## config.mk

```make
export PLATFORM = asap7
export DESIGN_NAME = bit_stream_lock
export DESIGN_NICKNAME = d
export VERILOG_FILES = /design/src/rtl/bit_stream_pkg.sv /design/src/rtl/sat_counter.sv /design/src/rtl/bit_stream_lock.sv
export SDC_FILE = /design/constraint.sdc
export NUM_CORES = 1
export LEC_CHECK = 0
export BUFFER_PORTS_ARGS = -buffer_cell BUFx2_ASAP7_75t_R
export CELL_PAD_IN_SITES_DETAIL_PLACEMENT = 0
export CELL_PAD_IN_SITES_GLOBAL_PLACEMENT = 1
export CORE_AREA = 1 1 5.1 5.3
export CORNER = BC
export CTS_CLUSTER_SIZE = 16
export DETAILED_ROUTE_END_ITERATION = 12
export DIE_AREA = 0 0 6.1 6.3
export GPL_TIMING_DRIVEN = 0
export PLACE_DENSITY_LB_ADDON = 0.1
export SLEW_MARGIN = 20
export SYNTH_ARGS = -nofsm -noshare
export SYNTH_HDL_FRONTEND = slang
export SYNTH_SLANG_ARGS = --single-unit
```

## constraint.sdc

```tcl
# times in ps, capacitances in fF
create_clock -name clk -period 330 [get_ports clk]
set_clock_uncertainty 20 [all_clocks]
set_input_delay 66 -clock clk [delete_from_list [all_inputs] [get_ports clk]]
set_output_delay 66 -clock clk [all_outputs]
set_load 2 [all_outputs]
```

## src/rtl/bit_stream_pkg.sv

```systemverilog
`default_nettype none
// ============================================================================
//  Module   : bit_stream_pkg
//  Purpose  : Shared types for the bit-stream lock detector: FSM state
//             encoding, lock-polarity mode encodings and a helper that
//             decides whether a run polarity may be locked under a mode.
//  Revision : 1.0 - initial release
// ============================================================================
package bit_stream_pkg;

    typedef enum logic [1:0] {
        ST_HUNT = 2'd0,
        ST_LOCK = 2'd1,
        ST_MISS = 2'd2
    } state_e;

    localparam logic [1:0] c_MODE_ANY     = 2'b00;
    localparam logic [1:0] c_MODE_ONES    = 2'b01;
    localparam logic [1:0] c_MODE_ZEROS   = 2'b10;
    localparam logic [1:0] c_MODE_ANY_ALT = 2'b11;

    // Returns 1 when a run of polarity pol may be locked under mode.
    function automatic logic mode_permits(input logic [1:0] mode, input logic pol);
        logic ok;
        case (mode)
            c_MODE_ONES:  ok = pol;
            c_MODE_ZEROS: ok = ~pol;
            default:      ok = 1'b1;
        endcase
        return ok;
    endfunction

endpackage
`default_nettype wire

```

## src/rtl/sat_counter.sv

```systemverilog
`default_nettype none
// ============================================================================
//  Module   : sat_counter
//  Purpose  : Up-counter saturating at LIMIT with clear and load.
//             Priority: rst > hold (en_i=0) > clr_i > load_i > inc_i.
//  Ports    : clk, rst          - clock, synchronous active-high reset
//             en_i              - advance qualifier; all else held when 0
//             clr_i             - clear to zero
//             load_i/load_val_i - load a value
//             inc_i             - increment, stops at LIMIT
//             cnt_o             - current count
//  Revision : 1.0 - initial release
// ============================================================================
module sat_counter #(
    parameter int WIDTH = 3,
    parameter int LIMIT = 5
) (
    input  logic             clk,
    input  logic             rst,
    input  logic             en_i,
    input  logic             clr_i,
    input  logic             load_i,
    input  logic [WIDTH-1:0] load_val_i,
    input  logic             inc_i,
    output logic [WIDTH-1:0] cnt_o
);

    localparam logic [WIDTH-1:0] c_LIMIT = WIDTH'(LIMIT);

    logic [WIDTH-1:0] cnt_q;
    logic [WIDTH-1:0] cnt_d;

    always_comb begin
        cnt_d = cnt_q;
        if (clr_i) begin
            cnt_d = '0;
        end else if (load_i) begin
            cnt_d = load_val_i;
        end else if (inc_i && (cnt_q != c_LIMIT)) begin
            cnt_d = cnt_q + 1'b1;
        end
    end

    always_ff @(posedge clk) begin
        if (rst) begin
            cnt_q <= '0;
        end else if (en_i) begin
            cnt_q <= cnt_d;
        end
    end

    assign cnt_o = cnt_q;

endmodule
`default_nettype wire

```

## src/rtl/bit_stream_lock.sv

```systemverilog
`default_nettype none
// ============================================================================
//  Module   : bit_stream_lock
//  Purpose  : Detects RUN_LEN consecutive equal bits on a serial stream and
//             holds lock until MISS_LEN consecutive mismatching bits arrive.
//             A polarity filter (mode) gates acquisition only.
//  Ports    : clk, rst   - clock, synchronous active-high reset
//             en         - bit-valid qualifier
//             din        - serial data bit
//             mode       - 00/11 any, 01 ones only, 10 zeros only
//             lock       - registered lock indication
//             lock_val   - polarity of the current / most recent run
//             run_cnt    - current run length (CNT_W bits)
//             state      - debug copy of FSM state
//             stats_clr, lock_events - only with BIT_STREAM_LOCK_STATS_EN
//  Options  : define BIT_STREAM_LOCK_STATS_EN to add a 16-bit saturating
//             count of acquisitions with a clear input.
//  Revision : 1.0 - initial release
// ============================================================================
module bit_stream_lock
    import bit_stream_pkg::*;
#(
    parameter int RUN_LEN  = 5,
    parameter int MISS_LEN = 1,
    localparam int CNT_W   = $clog2(RUN_LEN + 1)
) (
    input  logic             clk,
    input  logic             rst,
    input  logic             en,
    input  logic             din,
    input  logic [1:0]       mode,
    output logic             lock,
    output logic             lock_val,
    output logic [CNT_W-1:0] run_cnt,
    output logic [1:0]       state
`ifdef BIT_STREAM_LOCK_STATS_EN
    ,
    input  logic             stats_clr,
    output logic [15:0]      lock_events
`endif
);

    localparam int MISS_W = $clog2(MISS_LEN + 1);

    state_e            state_q;
    state_e            state_d;
    logic              lock_val_q;
    logic              lock_val_d;
    logic              lock_q;
    logic [CNT_W-1:0]  run_cnt_q;
    logic [MISS_W-1:0] miss_cnt_q;

    logic              w_run_load;
    logic [CNT_W-1:0]  w_run_load_val;
    logic              w_run_inc;
    logic              w_miss_clr;
    logic              w_miss_load;
    logic              w_miss_inc;
    logic              w_match;

    assign w_match = (din == lock_val_q);

    always_comb begin
        state_d        = state_q;
        lock_val_d     = lock_val_q;
        w_run_load     = 1'b0;
        w_run_load_val = '0;
        w_run_inc      = 1'b0;
        w_miss_clr     = 1'b0;
        w_miss_load    = 1'b0;
        w_miss_inc     = 1'b0;
        case (state_q)
            ST_HUNT: begin
                if (w_match) begin
                    w_run_inc = 1'b1;
                    // This bit makes (or keeps) the run at RUN_LEN; a run
                    // held saturated by the mode filter locks as soon as the
                    // filter opens.
                    if ((run_cnt_q >= CNT_W'(RUN_LEN - 1)) && mode_permits(mode, lock_val_q)) begin
                        state_d = ST_LOCK;
                    end
                end else begin
                    lock_val_d     = din;
                    w_run_load     = 1'b1;
                    w_run_load_val = CNT_W'(1);
                end
            end
            ST_LOCK: begin
                if (!w_match) begin
                    if (MISS_LEN == 1) begin
                        state_d        = ST_HUNT;
                        lock_val_d     = din;
                        w_run_load     = 1'b1;
                        w_run_load_val = CNT_W'(1);
                    end else begin
                        state_d     = ST_MISS;
                        w_miss_load = 1'b1;
                    end
                end
            end
            ST_MISS: begin
                if (w_match) begin
                    state_d    = ST_LOCK;
                    w_miss_clr = 1'b1;
                end else if (miss_cnt_q >= MISS_W'(MISS_LEN - 1)) begin
                    // The misses already form a run of the opposite polarity.
                    state_d        = ST_HUNT;
                    lock_val_d     = ~lock_val_q;
                    w_run_load     = 1'b1;
                    w_run_load_val = CNT_W'(MISS_LEN);
                    w_miss_clr     = 1'b1;
                end else begin
                    w_miss_inc = 1'b1;
                end
            end
            default: begin
                state_d = ST_HUNT;
            end
        endcase
    end

    always_ff @(posedge clk) begin
        if (rst) begin
            state_q    <= ST_HUNT;
            lock_val_q <= 1'b0;
            lock_q     <= 1'b0;
        end else if (en) begin
            state_q    <= state_d;
            lock_val_q <= lock_val_d;
            lock_q     <= (state_d == ST_LOCK) || (state_d == ST_MISS);
        end
    end

    sat_counter #(
        .WIDTH (CNT_W),
        .LIMIT (RUN_LEN)
    ) u_run_cnt (
        .clk        (clk),
        .rst        (rst),
        .en_i       (en),
        .clr_i      (1'b0),
        .load_i     (w_run_load),
        .load_val_i (w_run_load_val),
        .inc_i      (w_run_inc),
        .cnt_o      (run_cnt_q)
    );

    sat_counter #(
        .WIDTH (MISS_W),
        .LIMIT (MISS_LEN)
    ) u_miss_cnt (
        .clk        (clk),
        .rst        (rst),
        .en_i       (en),
        .clr_i      (w_miss_clr),
        .load_i     (w_miss_load),
        .load_val_i (MISS_W'(1)),
        .inc_i      (w_miss_inc),
        .cnt_o      (miss_cnt_q)
    );

`ifdef BIT_STREAM_LOCK_STATS_EN
    logic        w_take;
    logic [15:0] lock_events_q;

    assign w_take = en && (state_q == ST_HUNT) && (state_d == ST_LOCK);

    // Clear is independent of en and wins over a same-edge acquisition.
    always_ff @(posedge clk) begin
        if (rst) begin
            lock_events_q <= 16'h0000;
        end else if (stats_clr) begin
            lock_events_q <= 16'h0000;
        end else if (w_take && (lock_events_q != 16'hFFFF)) begin
            lock_events_q <= lock_events_q + 16'h0001;
        end
    end

    assign lock_events = lock_events_q;
`endif

    assign lock     = lock_q;
    assign lock_val = lock_val_q;
    assign run_cnt  = run_cnt_q;
    assign state    = state_q;

endmodule
`default_nettype wire

```

# == Word level (Yosys, flattened, before mapping) ==
# Index checks and enable logic that the tools add are counted.
# word_totals
regBits,7
latchBits,0
mem_bits_rw,0
romBits,0
output_inout_bits,7
wordCells,46
n_memories,0
# classes
addsub,1
multipliers,0
n_div,0
n_lt_le_gt_ge,1
eq_ne,10
shift,0
n_mux,19
bitwise_logic,1
reduce_logical,10
# op_table
cell,count
$mux 1,11
$eq 2x1->1 const B,3
$eq 2x2->1 const B,3
$mux 2,3
$mux 3,2
$pmux 2 s3,1
$ne 2x2->1 const B,2
$pmux 1 s2,2
$reduce_and 4->1,1
$reduce_bool 2->1,2
$add 3x1->3 const B,1
$ge 3x3->1 const B,1
$ne 3x3->1 const B,1
$reduce_or 3->1,1
$logic_and 1x1->1,2
$logic_not 2->1,1
$reduce_and 2->1,1
$reduce_or 2->1,1
$eq 1x1->1,1
$logic_or 1x1->1,1
$not 1->1,1

# == Depth between registers and ports, before layout ==
# Gate-level depths: netlist of run 1.
# logic_depth
ltp_word,10
mapped_depth,5

# == By module ==
# From an unflattened synthesis of run 1, not the netlist that was laid out.
# hier_totals
cells_unflattened,49
area_unflattened_um2,5.293
# by_module_without_submodules
mod,instances,cells_each,area_per_inst_um2,seq_area_each_um2
sat_counter,1,30,3.280,0.875
bit_stream_lock,1,19,2.012,0.583

# == Worst setup path before layout of run 1 ==
# No wires, ideal clock.
# synth_timing
path_type,input to register
start,input en
end,register u_run_cnt.cnt_q[2] (netlist: u_run_cnt.cnt_o[2])
setup_ps,14.9
t_arrival_ps,136.6
required_time_ps,295.1
slack_ps,158.5
cell_stages,5
path_buffers,1
cell_sequence,BUFx6f > NAND2x1 > OR3x1 > XNOR2x1 > AND2x4
# synth_via
elab_chain_len,1
# synth_rtl
item,line_no,source
from (decl),bit_stream_lock.sv:29,"input logic en,"
$reduce_and 2->1 (no line),--,
to (signal assigned),sat_counter.sv:48,cnt_q <= cnt_d;
to (decl),sat_counter.sv:30,logic [WIDTH-1:0] cnt_q;
# No other way between the ends.
# A chain may end at the register's enable or synchronous reset.

==> results of run 1 <==
## registers in the layout, summed over array words and instances, names as in the netlist
signal and flops:
lock 1, lock_val 1, u_run_cnt.cnt_o 3
## routing by layer
layer  GRT usage, %  up-vias  part of all wire, %
M7                0        -                    0
M6                0        0                    0
M5             1.74        0                  4.8
M4             3.78        9                   17
M3             5.45       26                   44
M2             5.14      172                   32
M1                -      144                    -
## cell type report
type / instances / area share (%)
flip-flops and latches: 5 / 22.6
well taps: 30 / 13.5
repair buffers: 10 / 11.3
plain buffers: 3 / 4.51
inverters: 7 / 5.19
clock buffers: 4 / 4.51
tie cells: 1 / 0.677
multi-input cells: 22 / 37.7
## cells by family (layout without fill, tap and decap cells)
kind of cell              count (synthesis)  in the layout  synth area share, %
DFF                                       5              5                 31.9
buffers and inverters                    10             24                 13.7
AOI/OAI and AO/OA                         5              5                 12.8
and+or+nand+nor                          15             15                 32.9
xor gates and xnor gates                  2              2                 7.67
other                                     1              1                0.958
## how the worst min path moves through the flow
| stage | slack, ps | startpoint | end | depth (start not counted) |
|---|---|---|---|---|
| after floorplan | 35 | lock | u_run_cnt.cnt_o[0] | 2 |
| after global placement | 39 | lock | u_run_cnt.cnt_o[0] | 2 |
| after detailed placement | 39 | lock | u_run_cnt.cnt_o[0] | 2 |
| after CTS | 30 | rst | u_run_cnt.cnt_o[0] | 2 |
| after global routing | 30 | rst | u_run_cnt.cnt_o[0] | 2 |
| final | 30 | rst | u_run_cnt.cnt_o[0] | 2 |
## cell usage in the layout, fill, tap and decap left out
cell / n
AND2x2: 1
AND2x4: 1
AND4x1: 2
AND5x1: 1
AOI211x1: 1
BUFx2: 16
BUFx6f: 1
DFFHQNx1: 5
INVx1: 5
INVx2: 2
NAND2x1: 2
NOR2x1: 3
NOR3x1: 1
OA21x2: 4
OR3x1: 4
TIELOx1: 1
XNOR2x1: 2
## power groups by stage
stage | clock [mW] | combinational (mW) | sequential, mW
2_1_floorplan | 0 | 0.00899 | 0.0262
3_3_place_gp | 0 | 0.0122 | 0.0263
6_report | 0.0253 | 0.0123 | 0.0258
4_1_cts | 0.0258 | 0.0124 | 0.0258
3_5_place_dp | 0 | 0.0124 | 0.0263
5_1_grt | 0.0268 | 0.0129 | 0.0258
## critical path, cell delays in order, from the launching register on
cell	delay [ps]
DFFHQNx1	49
INVx1	14
BUFx2	16
BUFx2	15
## metrics by stage
step	cell area (um2)	hold WS, ps	std cells	power, mW
after floorplan	4.56	34.6	38	0.0352
after global placement	6.17	38.5	78	0.0385
after detailed placement	6.17	38.8	78	0.0387
after CTS	6.46	30.1	82	0.0639
after global routing	6.46	29.6	82	0.0655
final	6.46	30.4	82	0.0634
==> flow_metrics.env, run 1 <==
export IMPL_ys_warn_count=1
export IMPL_drv_slew=0
export IMPL_postSynthAreaPerCell_um2=0.120
export IMPL_vdd_drop_max_mv=2.08
export IMPL_finalCritPeriodShare_pct=62.6
export IMPL_rows=15
export IMPL_fmax_ghz=4.84
export IMPL_worst_slack_ps=123
export IMPL_seq_power_share_pct=40.7
export IMPL_drtAntennaViolNets=0
export IMPL_critPathArrivalTime_ps=121
export IMPL_dieHeight_um=6.30
export IMPL_synth_cells=38
export IMPL_rsz0062_at_grt="false"
export IMPL_startpoint="lock"
export IMPL_worst_pin_slew_ps=37.0
export IMPL_ff2ff_setup_slack_ps=179
export IMPL_synth_top_cell_by_area="DFFHQNx1"
export IMPL_antenna_cells=0
export IMPL_hold_class="primary input to flop"
export IMPL_clock_root_buffer="BUFx2"
export IMPL_p_comb_share_pct=19.4
export IMPL_rr_worst_depth=4
export IMPL_cts_resized=0
export IMPL_grt_pass1_vias=370
export IMPL_p_sw_share_pct=26.8
export IMPL_ys_types=17
export IMPL_core_um2=16.4
export IMPL_slew_headroom_pct=88.4
export IMPL_drt_iter0_markers=11
export IMPL_synthFlopType="DFFHQNx1"
export IMPL_wl_m2_um=27
export IMPL_yosysSeqAreaShare_pct=31.9
export IMPL_drive_gt1_share_pct=48.1
export IMPL_synthesis_area_um2=4.56
export IMPL_cts_buffer_depth=2
export IMPL_synth_area_leaders="DFFHQNx1 (32%), OA21x2 (8.9%), OR3x1 (7.7%)"
export IMPL_async_flop_share_pct=0
export IMPL_grt_max_degree=9
export IMPL_start_util_pct=27.8
export IMPL_port_buffers=10
export IMPL_drc=0
export IMPL_holdBufCountCts=0
export IMPL_seq_area_um2=1.46
export IMPL_p_per_area_nw_per_um2=9820
export IMPL_numCtsBuffers=3
export IMPL_status="finished clean"
export IMPL_switchingPower_mw=0.0170
export IMPL_cp_end_kind="primary output"
export IMPL_p_clk_share_pct=40.0
export IMPL_grt_pass1_wl_um=142
export IMPL_syn_nets=44
export IMPL_hold_violations=0
export IMPL_ios=13
export IMPL_place_gp_congestion=0.472
export IMPL_first_pass_iters=2
export IMPL_grt_total_usage_pct=3.20
export IMPL_p_int_mw=0.0464
export IMPL_postCtsSetupBuffers=0
export IMPL_routedWlPerCell_um=1.02
export IMPL_syn_to_final_growth_pct=41.5
export IMPL_finalSetupTns_ps=0
export IMPL_wl_m3_um=37
export IMPL_synth_seq_cells=5
export IMPL_endpoint="state[0]"
export IMPL_dr_total_vias=351
export IMPL_clkTransAtPathRegs_ps=9
export IMPL_required_ps=244
export IMPL_htree_levels=1
export IMPL_dp_hpwl_um=69.1
export IMPL_worstPathMaxFanout=5
export IMPL_num_fill_cells=100
export IMPL_avgViaCountPerCell=4.28
export IMPL_multiInputGateArea_um2=2.43
export IMPL_dr_wl_m4_um=14
export IMPL_fin_crit_ps=207
export IMPL_nets=59
export IMPL_clock_sinks=5
export IMPL_worstReg2RegEnd="u_run_cnt.cnt_o[1]"
export IMPL_dp_slack_ps=147
export IMPL_critPathKind="flop to primary output"
export IMPL_maxCapViolCount=0
export IMPL_synth_top_cells_by_count="DFFHQNx1 (5), INVx1 (5), OA21x2 (4), OR3x1 (4), NOR2x1 (3)"
export IMPL_netlist_area_leader_share_pct=31.9
export IMPL_setup_viol=0
export IMPL_die_x_um=6.10
export IMPL_post_route_util_pct=39.4
export IMPL_p_leak_nw=3.68
export IMPL_rr_startpoint="lock_val"
export IMPL_start_kind="flop"
export IMPL_worstSkewPairLatency_ps=26
export IMPL_wirelength_um=84
export IMPL_grt_ovfl_total=0
export IMPL_cts_tree="done"
export IMPL_dieArea_um2=38.4
Note: power is estimated with default switching activity, not from simulation.
==> run 2, diff against run 1 <==
Settings changed: ABC_AREA from default to 1, CORE_AREA 1 1 5.1 5.3 to 1 1 5.5 5.7, DIE_AREA 0 0 6.1 6.3 to 0 0 6.5 6.7.
Clock period 330 ps to 180 ps, I/O delays scaled along.
==> run 2 against run 1 <==
Against the previous run:
- cell area is 26% higher
- synthesized area increased by 34%
- non-clock buffer count is the same
- total power is 120% higher
- synthesized cell count rose by 34%
- utilization is 0.58 points higher
- largest power group unchanged
==> flow_metrics.env, run 2 <==
export IMPL_status="finished clean"
export IMPL_avgViaCountPerCell=4.36
export IMPL_grt_pass1_vias=454
export IMPL_numCtsBuffers=3
export IMPL_finalCritPeriodShare_pct=95.8
export IMPL_drt_iter0_markers=1
export IMPL_antenna_cells=0
export IMPL_num_fill_cells=121
export IMPL_ys_types=18
export IMPL_worstSkewPairLatency_ps=26
export IMPL_m2_usage_pct=6.14
export IMPL_vdd_drop_max_mv=3.81
export IMPL_drc=0
export IMPL_seq_area_um2=1.46
export IMPL_hold_path_endpoint="u_run_cnt.cnt_o[1]"
export IMPL_synth_top_cell_by_area="DFFHQNx1"
export IMPL_yosysSeqAreaShare_pct=23.9
export IMPL_synth_most_common_cell="AOI21x1"
export IMPL_synthesis_area_um2=6.11
export IMPL_netlist_area_leader_share_pct=23.9
export IMPL_grt_ovfl_total=0
export IMPL_wl_m3_um=44
export IMPL_port_buffers=10
export IMPL_dp_hpwl_um=87.1
export IMPL_grt_total_usage_pct=3.39
export IMPL_htree_levels=1
export IMPL_nets=72
export IMPL_worstHoldStart="rst"
export IMPL_final_cell_mix="BUFx2 (17), AOI21x1 (7), NAND2x1 (6)"
export IMPL_core_um2=20.3
export IMPL_use_m3_pct=6.01
export IMPL_wl_m2_um=39
export IMPL_finalPower_mw=0.136
export IMPL_hold_class="primary input to flop"
export IMPL_hold_depth=2
export IMPL_ys_warn_count=1
export IMPL_clock_sinks=5
export IMPL_cp_depth=2
export IMPL_finalSetupTns_ps=0
export IMPL_synth_seq_cells=5
export IMPL_maxCapViolCount=0
export IMPL_die_x_um=6.50
export IMPL_rr_worst_depth=6
export IMPL_rsz0062_at_grt="false"
export IMPL_cts_tree="done"
export IMPL_path_delay_family="flip-flops"
export IMPL_critPathKind="flop to primary output"
export IMPL_worstReg2RegEnd="u_run_cnt.cnt_o[2]"
export IMPL_syn_to_final_growth_pct=32.9
export IMPL_syn_nets=57
export IMPL_p_per_area_nw_per_um2=16800
export IMPL_cp_slowest_cell="DFFHQNx1"
export IMPL_place_gp_congestion=0.466
export IMPL_rows=17
export IMPL_grt_max_degree=6
export IMPL_synth_top_cells_by_count="AOI21x1 (7), NAND2x1 (6), DFFHQNx1 (5), INVx1 (5)"
export IMPL_multiInputGateArea_um2=3.94
export IMPL_wirelength_um=101
export IMPL_synth_cells=51
export IMPL_critPathArrivalTime_ps=117
export IMPL_worst_pin_slew_ps=53.5
export IMPL_dp_slack_ps=15.8
export IMPL_slew_headroom_pct=83.3
export IMPL_first_pass_iters=2
export IMPL_cts_resized=0
export IMPL_grt_pass1_wl_um=174
export IMPL_fin_area_um2=8.12
export IMPL_largest_register_ffs=3
export IMPL_dr_wl_m4_um=13
export IMPL_clkTransAtPathRegs_ps=9
export IMPL_required_ps=124
export IMPL_synthFlopType="DFFHQNx1"
export IMPL_dieHeight_um=6.70
export IMPL_dpl_instance_area_um2=7.83
export IMPL_final_common_cell="BUFx2"
export IMPL_crit_buf_inv=2
export IMPL_rr_startpoint="u_run_cnt.cnt_o[0]"
export IMPL_drive_gt1_share_pct=40.0
export IMPL_cp_end_kind="primary output"
export IMPL_holdBufCountCts=0
export IMPL_crit_chain="INVx2 > BUFx2"
export IMPL_drv_slew=0
export IMPL_fmax_ghz=5.80
export IMPL_postSynthAreaPerCell_um2=0.120
export IMPL_postCtsSetupBuffers=0
export IMPL_worst_slack_ps=7.49
export IMPL_start_util_pct=30.1
export IMPL_max_stage_delay_ps=53
export IMPL_synth_area_leaders="DFFHQNx1 (24%), AOI21x1 (13%), NAND3x1 (11%)"
export IMPL_dieArea_um2=43.6
export IMPL_cts_buffer_depth=2
export IMPL_startpoint="u_run_cnt.cnt_o[1]"
export IMPL_routedWlPerCell_um=1.02
export IMPL_clock_root_buffer="BUFx2"
export IMPL_start_kind="flop"
export IMPL_ff2ff_setup_slack_ps=19
export IMPL_hold_violations=0
export IMPL_ios=13
export IMPL_p_leak_nw=4.57
export IMPL_setup_viol=0
export IMPL_dr_total_vias=432
export IMPL_worstPathMaxFanout=4
export IMPL_top_usage_layer="M2"
export IMPL_async_flop_share_pct=0
export IMPL_fin_crit_ps=173
export IMPL_drtAntennaViolNets=0
export IMPL_m4_usage_pct=3.11
==> run 2: cell families (layout without fill, tap and decap cells) <==
logic type	after synthesis	count (layout)	share of synthesized area [%]
AND/OR/NAND/NOR	18	18	32.5
AO/OA/AOI/OAI	13	13	24.1
buffers and inverters	11	25	11.0
flip-flops	5	5	23.9
XOR/XNOR	3	3	7.88
other	1	1	0.716
==> run 2: per-stage QoR <==
stage / utilization, % / cells / hold slack [ps]
2_1_floorplan: - / 51 / 17.9
3_3_place_gp: 38.5 / 95 / 19.9
3_5_place_dp: 38.5 / 95 / 20.6
4_1_cts: 40.0 / 99 / 1.29
5_1_grt: 40.0 / 99 / 0.532
6_report: 40.0 / 99 / 1.79
==> run 2: worst max-delay path by stage <==
stage | end | slack [ps]
floorplan | u_run_cnt.cnt_o[2] | 20
global placement | u_run_cnt.cnt_o[2] | 15
detailed placement | u_run_cnt.cnt_o[2] | 16
CTS | run_cnt[1] | 7
global route | run_cnt[0] | 3
finish | run_cnt[1] | 7
==> run 2: report_power, final <==
group          switching, mW  total [mW]  internal [mW]
sequential           0.00471      0.0497         0.0450
combinational         0.0229      0.0395         0.0167
clock                 0.0181      0.0473         0.0291
==> run 2: area by class of cell <==
class	count	area share [%]
Tie cell	1	0.539
Timing Repair Buffer	10	8.98
Inverter	8	5.57
Clock buffer	4	3.59
Buffer	3	2.69
Multi-Input combinational cell	34	48.5
Tap cell	34	12.2
Sequential cell	5	18.0
==> run 2: per-layer routing <==
metal,vias to the layer above,share of wire (%)
M7,-,0
M6,0,0
M5,0,4.0
M4,10,13
M3,22,44
M2,214,39
M1,186,-
==> run 3, diff against run 2 <==
Settings changed: MAX_ROUTING_LAYER from default to M5.
==> run 3 against run 2 <==
Against the previous run:
- total power about the same
- sequential cell count did not move
- cell count unchanged
- routed wire length stayed put
- combinational power hardly changed
- non-clock buffer count did not move
- critical path type unchanged
- utilization unchanged
==> flow_metrics.env, run 3 (synthesis gave the netlist of run 2 again) <==
export IMPL_fmax_ghz=5.80
export IMPL_cp_depth=2
export IMPL_numCtsBuffers=3
export IMPL_start_kind="flop"
export IMPL_largest_register_ffs=3
export IMPL_critPathArrivalTime_ps=116
export IMPL_hold_violations=0
export IMPL_hold_class="primary input to flop"
export IMPL_worst_slack_ps=7.55
export IMPL_worst_pin_slew_ps=53.4
export IMPL_worstReg2RegEnd="u_run_cnt.cnt_o[2]"
export IMPL_cp_slowest_cell="DFFHQNx1"
export IMPL_grt_total_usage_pct=4.42
export IMPL_cp_end_kind="primary output"
export IMPL_hold_ws_ps=1.85
export IMPL_final_cell_mix="BUFx2 (17), AOI21x1 (7), NAND2x1 (6)"
export IMPL_required_ps=124
export IMPL_port_buffers=10
export IMPL_endpoint="run_cnt[1]"
export IMPL_drt_iter0_markers=1
export IMPL_crit_chain="INVx2 > BUFx2"
export IMPL_ff2ff_setup_slack_ps=19
export IMPL_slew_headroom_pct=83.3
export IMPL_first_pass_iters=2
export IMPL_clock_sinks=5
export IMPL_wirelength_um=101
export IMPL_dp_cells=95
export IMPL_rsz0062_at_grt="false"
export IMPL_cts_resized=0
export IMPL_p_per_area_nw_per_um2=16800
export IMPL_clkTransAtPathRegs_ps=9
export IMPL_critPathKind="flop to primary output"
export IMPL_fin_area_um2=8.12
export IMPL_start_util_pct=30.1
export IMPL_dpl_instance_area_um2=7.83
export IMPL_syn_to_final_growth_pct=32.9
export IMPL_postCtsSetupBuffers=0
export IMPL_fin_crit_ps=172
export IMPL_dp_slack_ps=15.8
export IMPL_grt_pass1_wl_um=173
export IMPL_worstHoldStart="rst"
export IMPL_drtAntennaViolNets=0
export IMPL_rows=17
export IMPL_path_delay_family="flip-flops"
export IMPL_dieArea_um2=43.6
export IMPL_rr_worst_depth=6
export IMPL_num_fill_cells=121
export IMPL_vdd_drop_max_mv=3.81
export IMPL_crit_buf_inv=2
export IMPL_ios=13
export IMPL_post_route_util_pct=40.0
export IMPL_worstSkewPairLatency_ps=26
export IMPL_startpoint="u_run_cnt.cnt_o[1]"
export IMPL_dp_hpwl_um=87.1
export IMPL_core_um2=20.3
export IMPL_drv_slew=0
export IMPL_status="finished clean"
export IMPL_grt_max_degree=6
export IMPL_dr_total_vias=432
export IMPL_clock_root_buffer="BUFx2"
export IMPL_cts_tree="done"
export IMPL_nets=72
export IMPL_grt_ovfl_total=0
export IMPL_drive_gt1_share_pct=40.0
export IMPL_place_gp_congestion=0.497
export IMPL_stdcell_count=99
export IMPL_holdBufCountCts=0
export IMPL_grt_pass1_vias=455
export IMPL_cts_buffer_depth=2
export IMPL_max_stage_delay_ps=53
export IMPL_die_x_um=6.50
export IMPL_avgViaCountPerCell=4.36
export IMPL_drc=0
export IMPL_finalSetupTns_ps=0
export IMPL_routedWlPerCell_um=1.02
export IMPL_dieHeight_um=6.70
export IMPL_rr_startpoint="u_run_cnt.cnt_o[0]"
export IMPL_finalCritPeriodShare_pct=95.8
export IMPL_maxCapViolCount=0
export IMPL_worstPathMaxFanout=4
export IMPL_finalPower_mw=0.136
export IMPL_setup_viol=0
export IMPL_htree_levels=1
export IMPL_final_common_cell="BUFx2"
export IMPL_antenna_cells=0
export IMPL_p_leak_nw=4.57
## run 3: cell counts in the layout (fill, tap and decap cells not counted)
Identical to the previous run, type by type.
## run 3: layout make-up
cell class	count	area [um2]	area share, %
Multi-Input combinational cell	34	3.94	48.5
Buffer	3	0.219	2.69
Inverter	8	0.452	5.57
Timing Repair Buffer	10	0.729	8.98
Sequential cell	5	1.46	18.0
Tap cell	34	0.991	12.2
Tie cell	1	0.0437	0.539
Clock buffer	4	0.292	3.59
## run 3: how the worst min path moves through the flow
stage | endpoint | slack, ps | cells after the start
after detailed placement | lock | 21 | 1
after CTS | u_run_cnt.cnt_o[2] | 1 | 2
after global routing | u_run_cnt.cnt_o[2] | 0.6 | 2
after global placement | lock | 20 | 1
final | u_run_cnt.cnt_o[1] | 2 | 2
after floorplan | lock | 18 | 1
## run 3: layer usage
layer / up-vias / track usage, % / part of all wire, % / wire length (um)
M4: 10 / 2.92 / 11 / 11
M7: - / - / 0 / 0
M1: 186 / - / - / -
M5: 0 / 1.64 / 5.0 / 5
M3: 20 / 6.01 / 44 / 44
M2: 216 / 6.31 / 40 / 40
M6: 0 / - / 0 / 0
## run 3: power by group
part           total [mW]  switching [mW]  internal [mW]
clock network      0.0473          0.0181         0.0291
registers          0.0497         0.00470         0.0450
logic              0.0395          0.0228         0.0167
